`src/rtl/mem_loader_pkg.sv`:
```
// mem_loader_pkg: shared types and constants for the byte-stream memory loader.
//   loader_state_t  - FSM state encoding for mem_loader
//   BYTES_PER_WORD  - stream bytes that make up one 20-bit memory word
//   LEN_WIDTH       - width of the little-endian word-count header
package mem_loader_pkg;

  typedef enum logic [2:0] {
    S_IDLE,
    S_LEN_LO,
    S_LEN_HI,
    S_B0,
    S_B1,
    S_B2,
    S_WRITE,
    S_DONE
  } loader_state_t;

  localparam int BYTES_PER_WORD = 3;
  localparam int LEN_WIDTH      = 16;

endpackage

```
`src/rtl/word_assembler.sv`:
```
// word_assembler: collects three stream bytes into one 20-bit word.
//   clk, rst       - clock, asynchronous active-high reset
//   i_clear        - restart byte indexing at b0 (new load)
//   i_byte_fire    - a data byte is transferred this cycle
//   i_byte         - the transferred byte
//   o_word         - {b2[3:0], b1, b0}, valid while o_word_ready is high
//   o_word_ready   - pulse on the cycle the third byte is transferred
module word_assembler
  import mem_loader_pkg::*;
(
  input  logic        clk,
  input  logic        rst,
  input  logic        i_clear,
  input  logic        i_byte_fire,
  input  logic [7:0]  i_byte,
  output logic [19:0] o_word,
  output logic        o_word_ready
);

  localparam logic [1:0] LAST_IDX = 2'(BYTES_PER_WORD - 1);

  logic [7:0] r_b0;
  logic [7:0] r_b1;
  logic [1:0] r_idx;

  // NOTE: sequential state is written only with non-blocking assignments so
  // every register samples the pre-edge values of the others.
  always_ff @(posedge clk or posedge rst) begin
    if (rst) begin
      r_b0  <= '0;
      r_b1  <= '0;
      r_idx <= '0;
    end else if (i_clear) begin
      r_idx <= '0;
    end else if (i_byte_fire) begin
      case (r_idx)
        2'd0:    r_b0 <= i_byte;
        2'd1:    r_b1 <= i_byte;
        default: ;
      endcase
      r_idx <= (r_idx == LAST_IDX) ? '0 : r_idx + 2'd1;
    end
  end

  // b2 is never stored: the word is formed in the cycle it arrives and the
  // top level registers it, so only its low nibble is used.
  assign o_word_ready = i_byte_fire && (r_idx == LAST_IDX);
  assign o_word       = {i_byte[3:0], r_b1, r_b0};

endmodule

```
`src/rtl/mem_loader.sv`:
```
// mem_loader: parses a 16-bit word-count header followed by 3-byte words and
// writes them to consecutive data-memory addresses starting at 0, holding the
// processor in reset until the load completes.
//   clk, rst                  - clock, asynchronous active-high reset
//   i_start                   - begin a load (honoured in IDLE and DONE only)
//   i_byte_in / i_byte_valid  - inbound byte stream
//   o_byte_ready              - byte accepted when high together with valid
//   o_mem_write/addr/wdata    - data-memory write port (one-cycle strobe)
//   o_cpu_rst                 - processor reset hold
//   o_done / o_error          - load finished / header count too large
//   o_word_count              - words written in the current load
module mem_loader
  import mem_loader_pkg::*;
#(
  parameter int DATA_WIDTH    = 20,
  parameter int ADDRESS_WIDTH = 8,
  parameter int MEM_SIZE      = 256
) (
  input  logic                     clk,
  input  logic                     rst,
  input  logic                     i_start,
  input  logic [7:0]               i_byte_in,
  input  logic                     i_byte_valid,
  output logic                     o_byte_ready,
  output logic                     o_mem_write,
  output logic [ADDRESS_WIDTH-1:0] o_mem_addr,
  output logic [DATA_WIDTH-1:0]    o_mem_wdata,
  output logic                     o_cpu_rst,
  output logic                     o_done,
  output logic                     o_error,
  output logic [ADDRESS_WIDTH:0]   o_word_count
);

  localparam int CNT_W = ADDRESS_WIDTH + 1;

  loader_state_t            r_state;
  logic                     r_byte_ready;
  logic                     r_mem_write;
  logic [ADDRESS_WIDTH-1:0] r_mem_addr;
  logic [DATA_WIDTH-1:0]    r_mem_wdata;
  logic                     r_cpu_rst;
  logic                     r_done;
  logic                     r_error;
  logic [CNT_W-1:0]         r_word_count;
  logic [LEN_WIDTH-1:0]     r_len;

  logic                     w_fire;
  logic                     w_begin;
  logic                     w_data_fire;
  logic [LEN_WIDTH-1:0]     w_len;
  logic [CNT_W-1:0]         w_count_next;
  logic                     w_more;
  logic [19:0]              w_word;
  logic                     w_word_ready;

  assign w_fire       = i_byte_valid && r_byte_ready;
  assign w_begin      = i_start && (r_state == S_IDLE || r_state == S_DONE);
  assign w_data_fire  = w_fire && (r_state == S_B0 || r_state == S_B1 || r_state == S_B2);
  assign w_len        = {i_byte_in, r_len[7:0]};
  assign w_count_next = r_word_count + CNT_W'(1);
  // Compared against the count after this write, so the address stops at
  // N-1 and never steps past the last word (255 for a full memory).
  assign w_more       = LEN_WIDTH'(w_count_next) < r_len;

  word_assembler u_word_assembler (
    .clk          (clk),
    .rst          (rst),
    .i_clear      (w_begin),
    .i_byte_fire  (w_data_fire),
    .i_byte       (i_byte_in),
    .o_word       (w_word),
    .o_word_ready (w_word_ready)
  );

  // byte_ready is registered alongside the state it belongs to, so it is
  // already low in the WRITE cycle and in DONE without depending on valid.
  always_ff @(posedge clk or posedge rst) begin
    if (rst) begin
      r_state      <= S_IDLE;
      r_byte_ready <= 1'b0;
      r_mem_write  <= 1'b0;
      r_mem_addr   <= '0;
      r_mem_wdata  <= '0;
      r_cpu_rst    <= 1'b1;
      r_done       <= 1'b0;
      r_error      <= 1'b0;
      r_word_count <= '0;
      r_len        <= '0;
    end else begin
      r_mem_write <= 1'b0;
      case (r_state)
        S_IDLE, S_DONE: begin
          if (i_start) begin
            r_state      <= S_LEN_LO;
            r_byte_ready <= 1'b1;
            r_cpu_rst    <= 1'b1;
            r_done       <= 1'b0;
            r_error      <= 1'b0;
            r_word_count <= '0;
            r_mem_addr   <= '0;
          end
        end
        S_LEN_LO: begin
          if (w_fire) begin
            r_len[7:0] <= i_byte_in;
            r_state    <= S_LEN_HI;
          end
        end
        S_LEN_HI: begin
          if (w_fire) begin
            r_len <= w_len;
            if (w_len == '0 || w_len > LEN_WIDTH'(MEM_SIZE)) begin
              // Release the processor even on error: it runs with no data.
              r_error      <= (w_len != '0);
              r_state      <= S_DONE;
              r_byte_ready <= 1'b0;
              r_done       <= 1'b1;
              r_cpu_rst    <= 1'b0;
            end else begin
              r_state <= S_B0;
            end
          end
        end
        S_B0: if (w_fire) r_state <= S_B1;
        S_B1: if (w_fire) r_state <= S_B2;
        S_B2: begin
          if (w_word_ready) begin
            r_mem_wdata  <= w_word;
            r_mem_write  <= 1'b1;
            r_byte_ready <= 1'b0;
            r_state      <= S_WRITE;
          end
        end
        S_WRITE: begin
          r_word_count <= w_count_next;
          if (w_more) begin
            r_mem_addr   <= r_mem_addr + ADDRESS_WIDTH'(1);
            r_byte_ready <= 1'b1;
            r_state      <= S_B0;
          end else begin
            r_state   <= S_DONE;
            r_done    <= 1'b1;
            r_cpu_rst <= 1'b0;
          end
        end
        default: r_state <= S_IDLE;
      endcase
    end
  end

  assign o_byte_ready = r_byte_ready;
  assign o_mem_write  = r_mem_write;
  assign o_mem_addr   = r_mem_addr;
  assign o_mem_wdata  = r_mem_wdata;
  assign o_cpu_rst    = r_cpu_rst;
  assign o_done       = r_done;
  assign o_error      = r_error;
  assign o_word_count = r_word_count;

endmodule

```
`config.mk`:
```
export PLATFORM = ihp-sg13g2
export DESIGN_NAME = mem_loader
export DESIGN_NICKNAME = d
export VERILOG_FILES = /design/src/rtl/mem_loader_pkg.sv /design/src/rtl/word_assembler.sv /design/src/rtl/mem_loader.sv
export SDC_FILE = /design/constraint.sdc
export NUM_CORES = 1
export LEC_CHECK = 0
export BUFFER_PORTS_ARGS = -buffer_cell sg13g2_buf_2
export CORE_MARGIN = 35
export CORE_UTILIZATION = 45
export DETAILED_ROUTE_END_ITERATION = 10
export GPL_ROUTABILITY_DRIVEN = 0
export GPL_TIMING_DRIVEN = 0
export PLACE_DENSITY_LB_ADDON = 0.05
export SLEW_MARGIN = 15
export SYNTH_ARGS = -nofsm -noshare
export SYNTH_HDL_FRONTEND = slang
export SYNTH_SLANG_ARGS = --single-unit
```
`constraint.sdc`:
```
create_clock -name clk -period 3.41 [get_ports clk]
set_clock_uncertainty 0.15 [all_clocks]
set_input_delay 0.682 -clock clk [delete_from_list [all_inputs] [get_ports clk]]
set_output_delay 0.682 -clock clk [all_outputs]
set_load 0.03 [all_outputs]
```
==> metrics.csv, run 1 <==
metric;value;unit
launch point of the worst reg-to-reg path;o_word_count[2];
Die Y;196;µm
port buffer count;53;
PostCTS Resize Cnt;0;
Clk Latency, worst-skew pair;0.33;ns
final worst slack;0.904;ns
number of setup buffers added after CTS;0;
count of warnings emitted by yosys;1;
Leak;0.480;µW
max-slew violation count;0;
Final Cell Area;8210;µm²
max-fanout violation count;1;
Post-Syn Instances;373;
drt via density;6.26;
RSZ-0062 raised after global routing;no;
R2R Setup Slk;0.90;ns
drt drc;0;
startpoint type of the worst setup path;register;
flops & latches, synth;79;
Worst Setup End Kind;register;
max-cap violation count;0;
row count;32;
Hold Crit Class;register to register;
Arr. time, crit path;2.54;ns
Endpoint, Worst Hold;o_mem_addr[5];
Post-Syn Area;7090;µm²
DP Area;7810;µm²
Worst IR Drop VDD;3.19;mV
Design Power;3570;µW
vias in the first global route;3132;
worst r2r path cells;14;
top-level port count;54;
Layout area overhead;15.8;%
die area;38200;µm²
nets@finish;490;
CTS H-tree depth;4;
Die W;196;µm
CP max stage delay;0.29;ns
DRT antenna net count;0;
Synth cell types;31;
RR Endpoint;o_cpu_rst;
clk buf depth;2;
failing checks;fanout limit;
Crit path required time;3.45;ns
CTS root buf;buf_4;
syn avg cell area;19.0;µm²
hold buffers post-CTS;0;
final hold viol count;0;
maximum clock frequency;0.399;GHz
GRT Total Usage;5.00;%
setup TNS;0;ns
status;finished with violations;
CP Cell Sequence;buf_8 -> buf_1 -> and4_1 -> buf_8 -> xnor2_1 -> and2_1 -> nor4_1 -> nor3_1 -> nor4_2 -> or2_1 -> buf_2 -> buf_1 -> o21ai_1 -> a221oi_1;
Vias;2986;
1st-iter DRT viols;136;
worst hold start;o_mem_addr[5];
clk sinks;79;
Core Area;15200;µm²
wire per inst;30.2;µm
largest net degree at the start of global routing;17;
CP top delay family;simple AND/OR/NAND/NOR gates;
Seq/Total Area, Yosys;54.6;%
fill count;839;
Synth Net Count;385;
CP Class;register to register;
endpoints failing setup;0;
CTS tree;built;
worst hold path depth;2;
n_diodes;0;
Total Wirelength;14400;µm
Slew HR;83.5;%
first-pass GRT wire length;22000;µm
share of layout cells above drive strength 1;17.0;%
dpl hpwl;11100;µm
power per cell area;435;nW/µm²
n_taps;0;
final worst path period share;73.5;%
worst slew pin tran;0.414;ns
Initial Util;46.8;%
initial antenna violation count;0;
Slowest-stage cell, CP;nor4_1;
clock-pin transition on the worst setup and hold timing paths;0.04;ns
grt ovf;0;
CP bufs+invs;5;
Final Critical Period;2.51;ns
Num CTS Buffers;17;
DR pass1 iterations;4;
final core occ;54.2;%
crit path max fanout;8;
pre-CTS setup slack;0.929;ns
synthesized netlist by cell type:
| cell | number | area share (%) |
|---|---|---|
| nand2_1 | 26 | 2.7 |
| nand4_1 | 4 | 0.61 |
| and4_1 | 1 | 0.20 |
| nand3_1 | 8 | 1.0 |
| and2_1 | 9 | 1.2 |
| nor3_1 | 7 | 0.90 |
| a22oi_1 | 6 | 0.92 |
| a21oi_1 | 27 | 3.5 |
| a21o_1 | 6 | 1.1 |
| or3_1 | 3 | 0.54 |
| or4_1 | 1 | 0.20 |
| buf_1 | 14 | 1.4 |
| buf_2 | 1 | 0.13 |
| dfrbpq_1 | 79 | 55 |
| xnor2_1 | 3 | 0.61 |
| inv_1 | 18 | 1.4 |
| nor2_2 | 1 | 0.15 |
| nor2b_1 | 3 | 0.38 |
| buf_4 | 2 | 0.41 |
| nor2_1 | 23 | 2.4 |
| a221oi_1 | 2 | 0.41 |
| xor2_1 | 1 | 0.20 |
| mux2_1 | 56 | 14 |
| o21ai_1 | 35 | 4.5 |
| or2_1 | 4 | 0.51 |
| nand3b_1 | 6 | 1.1 |
| buf_8 | 2 | 0.67 |
| nor4_2 | 4 | 1.2 |
| nand2b_1 | 12 | 1.5 |
| nor2b_2 | 1 | 0.18 |
| nor4_1 | 8 | 1.2 |
tightest hold or removal path, delay by kind of cell, from the launching register on:
family,cells,cell delay (ns)
AOI/OAI and AO/OA,1,0.05
DFF,1,0.19
and+or+nand+nor,1,0.03
through the flow:
step                      hold slack [ns]  instances
after floorplan                     0.136        373
after global placement              0.135        426
after detailed placement            0.148        459
after CTS                           0.161        477
after global routing                0.174        477
final                               0.159        477
sequential cells by signal (all words and copies together) (netlist names):
register,flops
o_word_count,9
o_error,1
o_done,1
u_word_assembler.r_b0,8
r_state,3
o_cpu_rst,1
o_byte_ready,1
o_mem_write,1
u_word_assembler.r_idx,2
o_mem_addr,8
u_word_assembler.r_b1,8
r_len,16
o_mem_wdata,20
routing by layer:
metal / global-route usage, % / up-vias / wire length [µm]
Metal5: 0 / - / 0
Metal4: 0 / 0 / 171
Metal3: 8.16 / 32 / 6410
Metal2: 12.3 / 1366 / 7820
Metal1: - / 1588 / -
layout by cell type (no fill, tap or decap), types with 2 or more instances in the layout:
cell type / n
xnor2_1: 3
a221oi_1: 2
nand3b_1: 6
dfrbpq_1: 79
a21o_1: 6
or2_1: 4
buf_1: 47
a22oi_1: 6
nand3_1: 8
a21oi_1: 27
nor2_1: 23
buf_2: 54
and2_1: 9
buf_8: 18
nor2b_1: 3
buf_4: 3
nand4_1: 4
o21ai_1: 35
or3_1: 3
nor4_1: 8
inv_1: 19
nand2b_1: 12
nand2_1: 26
nor4_2: 4
nor3_1: 7
mux2_1: 56
power breakdown:
| group | switching, µW | internal [µW] |
|---|---|---|
| Clock | 243 | 354 |
| Combinational | 570 | 450 |
| Sequential | 164 | 1790 |
area by class of cell:
cell class,instances,area (µm²),share of cell area (%)
clock buffer,17,392,4.77
multi-input combinational,257,2940,35.8
sequential,79,3870,47.1
buffer,19,187,2.28
inverter,18,98.0,1.19
clock inverter,1,5.44,0.0663
timing repair buffer,86,720,8.77
worst max-delay path by stage:
stage / depth (start not counted) / end / slack, ns / startpoint
finish: 14 / o_cpu_rst / 0.90 / o_word_count[2]
global route: 14 / o_cpu_rst / 0.75 / o_word_count[2]
CTS: 14 / o_cpu_rst / 0.92 / o_word_count[2]
detailed placement: 9 / o_mem_wdata[0] / 0.93 / i_byte_valid
global placement: 2 / o_word_count[0] / 0.36 / rst
floorplan: 1 / o_byte_ready / 1.0 / rst
logic make-up (layout without fill, tap and decap cells):
family / Yosys count / count (layout) / share of synthesized area (%)
xor gates and xnor gates: 4 / 4 / 0.819
and+or+nand+nor: 121 / 121 / 15.9
buffers and inverters: 37 / 141 / 4.02
AOI/OAI and AO/OA: 76 / 76 / 10.3
DFF: 79 / 79 / 54.6
muxes: 56 / 56 / 14.3
No activity file was read; power rests on OpenSTA's default activity.
==> run 2, diff against run 1 <==
clock period = 2.1 ns   (was 3.41 ns; I/O delays follow)
==> metrics.csv, run 2 (synthesis gave the netlist of run 1 again) <==
metric;value;unit
status;finished with violations;
failing checks;fanout limit;
Metal4 usage;0.0112;%
row count;32;
Layout area overhead;19.8;%
drt drc;0;
max-fanout violation count;1;
vias in the first global route;3221;
Endpoint, Worst Hold;o_error;
Leak;0.466;µW
Worst IR Drop VDD;7.05;mV
Slew HR;86.8;%
nets@finish;516;
clk buf depth;2;
worst hold path depth;2;
max-slew violation count;0;
wire per inst;29.6;µm
maximum clock frequency;0.491;GHz
drt via density;6.23;
RSZ-0062 raised after global routing;yes;
final worst path period share;97.0;%
crit path max fanout;8;
DRT antenna net count;0;
max FFs per register;20;
dpl hpwl;11000;µm
Core Area;15200;µm²
1st-iter DRT viols;109;
Worst Setup End Kind;register;
CTS H-tree depth;4;
Final Cell Area;8500;µm²
Total Wirelength;14900;µm
Final Critical Period;2.04;ns
die area;38200;µm²
startpoint type of the worst setup path;register;
Clk Latency, worst-skew pair;0.33;ns
GRT Total Usage;5.12;%
grt ovf;0;
endpoints failing setup;0;
R2R Setup Slk;0.06;ns
Vias;3135;
final worst slack;0.0631;ns
worst slew pin tran;0.332;ns
Crit path required time;2.14;ns
busiest layer in global routing;Metal2;
first-pass GRT wire length;22700;µm
Metal3 Track Usage GR;8.34;%
area of the multi-input gates;2960;µm²
initial antenna violation count;0;
fill count;822;
share of layout cells above drive strength 1;18.9;%
clk sinks;79;
n_taps;0;
final core occ;56.1;%
most frequent cells in the layout;dfrbpq_1 (76), buf_1 (66), buf_2 (57), mux2_1 (56), o21ai_1 (35);
DR pass1 iterations;4;
final hold slack;0.150;ns
Hold Crit Class;register to register;
Die W;196;µm
commonest non-fill, non-tap cell in the layout;dfrbpq_1;
top-level port count;54;
Num CTS Buffers;17;
pre-CTS setup slack;-0.359;ns
launch point of the worst reg-to-reg path;o_word_count[1];
Initial Util;46.8;%
largest net degree at the start of global routing;17;
power per cell area;691;nW/µm²
n_diodes;0;
Arr. time, crit path;2.08;ns
CTS tree;built;
worst hold start;o_error;
sequential cell area;3880;µm²
Metal2 global-route usage;12.6;%
port buffer count;53;
clock-pin transition on the worst setup and hold timing paths;0.03;ns
RR Endpoint;o_cpu_rst;
max-cap violation count;0;
worst r2r path cells;14;
final hold viol count;0;
DP Area;7810;µm²
CTS root buf;buf_4;
CP Class;register to register;
Die Y;196;µm
hold buffers post-CTS;0;
## run 2: worst max-delay path, stage by stage (launching register included)
cell and delay [ns]:
dfrbpq_2 0.20, buf_8 0.08, and4_1 0.18, buf_8 0.09, buf_8 0.06, xnor2_1 0.06
and2_1 0.09, nor4_2 0.21, nor3_2 0.09, nor4_2 0.15, or2_1 0.13, buf_2 0.09
buf_8 0.08, o21ai_1 0.08, a221oi_1 0.15
## run 2: worst max path at each step
stage,start,end,slack (ns),cells after the start
3_3_place_gp,o_word_count[0],o_cpu_rst,-0.04,11
5_1_grt,o_word_count[1],o_cpu_rst,-0.06,15
3_5_place_dp,o_word_count[2],o_cpu_rst,-0.36,14
2_1_floorplan,o_word_count[2],o_cpu_rst,0.1,12
6_report,o_word_count[1],o_cpu_rst,0.06,14
4_1_cts,o_word_count[1],o_cpu_rst,0.02,14
## run 2: power breakdown
part	total, µW	switching (µW)	internal [µW]
Sequential	3180	270	2910
Clock	977	402	575
Combinational	1720	944	771
## run 2: layer usage
layer | vias up | wire [µm]
Metal1 | 1647 | -
Metal2 | 1422 | 8110
Metal3 | 64 | 6530
Metal4 | 2 | 260
Metal5 | - | 6
## run 2: area by class of cell
| class | count | area share, % |
|---|---|---|
| Buffer | 18 | 1.92 |
| Clock buffer | 17 | 4.61 |
| Clock inverter | 1 | 0.0640 |
| Inverter | 18 | 1.17 |
| Multi-Input combinational cell | 257 | 34.8 |
| Sequential cell | 79 | 45.6 |
| Timing Repair Buffer | 113 | 11.8 |
## run 2: through the flow
stage                     std cells  setup TNS (ns)  power, µW
after detailed placement        459           -3.36       4880
after floorplan                 373               0       4290
final                           503               0       5870
after global routing            503          -0.344       6180
after global placement          426         -0.0389       4790
after CTS                       488               0       5900
## run 2: what timing repair did
item | 4_1_cts | 5_1_grt
setup buffers | 12 | 15
gates resized for setup | 17 | 4
setup endpoints to repair | 11 | 11
pin swaps | 10 | 9
==> run 3, diff against run 2 <==
ABC_AREA = 1   (was default)
SLEW_MARGIN = default   (was 15)
==> metrics.csv, run 3 <==
metric;value;unit
status;finished with violations;
failing checks;fanout limit;
Die Y;191;µm
Total Wirelength;12700;µm
first-pass GRT wire length;19400;µm
Layout area overhead;16.4;%
clk buf depth;2;
1st-iter DRT viols;89;
Die W;191;µm
Post-Syn Area;6570;µm²
dpl hpwl;9920;µm
Worst IR Drop VDD;10.6;mV
grt ovf;0;
top routing layer used;Metal4;
Synth Flop Type;dfrbpq_1;
commonest non-fill, non-tap cell in the layout;nand2_1;
wire per inst;25.9;µm
max-cap violation count;0;
most common cell in the netlist;nand2_1;
top cells by count, synth;nand2_1 (100), dfrbpq_1 (79), o21ai_1 (48);
Initial Util;46.5;%
final worst slack;0.248;ns
CTS H-tree depth;4;
Synth top area share;58.9;%
maximum clock frequency;0.540;GHz
CP Class;input pin to register;
drt drc;0;
Core Area;14100;µm²
clk sinks;79;
Synth cell types;23;
Metal4 wire len;139;µm
Vias;2848;
Metal3 WL;5960;µm
startpoint type of the worst setup path;input pin;
share of layout cells above drive strength 1;17.1;%
Post-Syn Instances;395;
n_taps;0;
final hold viol count;0;
CP bufs+invs;2;
row count;31;
CTS root buf;buf_4;
worst slew pin tran;0.338;ns
drt via density;5.80;
final core occ;54.1;%
Hold Crit Class;register to register;
RSZ-0062 raised after global routing;no;
Worst Setup End Kind;register;
CP Cell Sequence;buf_2 -> inv_1 -> nand4_1 -> nor4_1 -> nand3_1 -> nand2b_1 -> nand2_1 -> o21ai_1 -> nor3_1 -> nand3_1 -> nand2_1;
dominant cell type by area after synthesis;dfrbpq_1;
Crit path required time;2.16;ns
hold buffers post-CTS;0;
clock-pin transition on the worst setup and hold timing paths;0.03;ns
flops & latches, synth;79;
final worst path period share;88.2;%
GRT Total Usage;4.76;%
final hold slack;0.141;ns
Leak;0.444;µW
DRT antenna net count;0;
port buffer count;53;
most frequent cells in the layout;nand2_1 (100), dfrbpq_1 (79), buf_2 (58), o21ai_1 (48), inv_1 (47);
vias in the first global route;2971;
count of warnings emitted by yosys;1;
synth top area cells;dfrbpq_1 (59%), nand2_1 (11%), o21ai_1 (6.6%);
top-level port count;54;
Slowest-stage cell, CP;nor4_1;
CP max stage delay;0.23;ns
max FFs per register;20;
pre-CTS setup slack;-0.0590;ns
Final Critical Period;1.85;ns
Num CTS Buffers;17;
max-fanout violation count;1;
syn avg cell area;16.6;µm²
Arr. time, crit path;1.91;ns
detailed-routing wirelength on Metal2;6630;µm
nets@finish;504;
CTS tree;built;
die area;36400;µm²
n_diodes;0;
Slew HR;86.5;%
initial antenna violation count;0;
Clk Latency, worst-skew pair;0.33;ns
max-slew violation count;0;
DR pass1 iterations;4;
power per cell area;678;nW/µm²
Synth Net Count;407;
largest net degree at the start of global routing;17;
Seq/Total Area, Yosys;58.9;%
CP top delay family;simple AND/OR/NAND/NOR gates;
crit path max fanout;6;
endpoints failing setup;0;
[run 3: cells by family (layout without fill, tap and decap cells)]
family | count (synthesis) | in the layout | synth area share [%]
multiplexers | 16 | 16 | 4.42
AO/OA/AOI/OAI | 65 | 65 | 9.14
flip-flops | 79 | 79 | 58.9
AND/OR/NAND/NOR | 170 | 170 | 20.7
XOR/XNOR | 7 | 7 | 1.55
buffers and inverters | 58 | 154 | 5.28
[run 3: worst paths after layout]
kind / start / to / slack [ns] / depth (start not counted)
setup / recovery: i_byte_in[1] / o_done / 0.25 / 11
hold / removal: u_word_assembler.r_b0[0] / u_word_assembler.r_b0[0] / 0.14 / 2
setup reg to reg: o_word_count[0] / o_mem_addr[2] / 0.25 / 16
hold reg to reg: u_word_assembler.r_b0[0] / u_word_assembler.r_b0[0] / 0.14 / 2
max in group asynchronous: rst / o_word_count[6] / 0.87 / 5
min in group asynchronous: rst / o_word_count[4] / 0.33 / 3
[run 3: layer usage]
metal	vias up	track usage, %
Metal1	1541	-
Metal2	1280	11.0
Metal3	27	8.31
Metal4	0	0
Metal5	-	0
[run 3: worst register-to-register path: cells and delay by family (launching register included)]
kind | cells | stage delay, ns
XOR/XNOR | 1 | 0.12
AO/OA/AOI/OAI | 1 | 0.07
AND/OR/NAND/NOR | 11 | 0.87
flip-flops | 1 | 0.24
buffers and inverters | 3 | 0.29
[run 3: report_power, final]
part / switching (µW) / internal [µW]
Combinational: 805 / 478
Clock: 378 / 575
Sequential: 216 / 2730
[run 3: through the flow]
| stage | cells | setup TNS (ns) | area, µm² | total power [µW] |
|---|---|---|---|---|
| after global routing | 491 | 0 | 7640 | 5480 |
| after CTS | 488 | 0 | 7610 | 5220 |
| after detailed placement | 470 | -0.110 | 7210 | 4260 |
| after global placement | 448 | -0.0842 | 7050 | 4210 |
| after floorplan | 395 | 0 | 6570 | 3830 |
| final | 491 | 0 | 7640 | 5180 |
[run 3: cell type report]
type | count | area, µm²
Fill cell | 805 | 6480
Sequential cell | 79 | 3870
Multi-Input combinational cell | 258 | 2350
Timing Repair Buffer | 78 | 673
Clock buffer | 17 | 392
Inverter | 47 | 258
Buffer | 11 | 92.5
Clock inverter | 1 | 5.44
[run 3: timing repair]
action	4_1_cts	5_1_grt
setup buffers	0	3
endpoints found under the setup margin	0	19
resized for setup	0	3
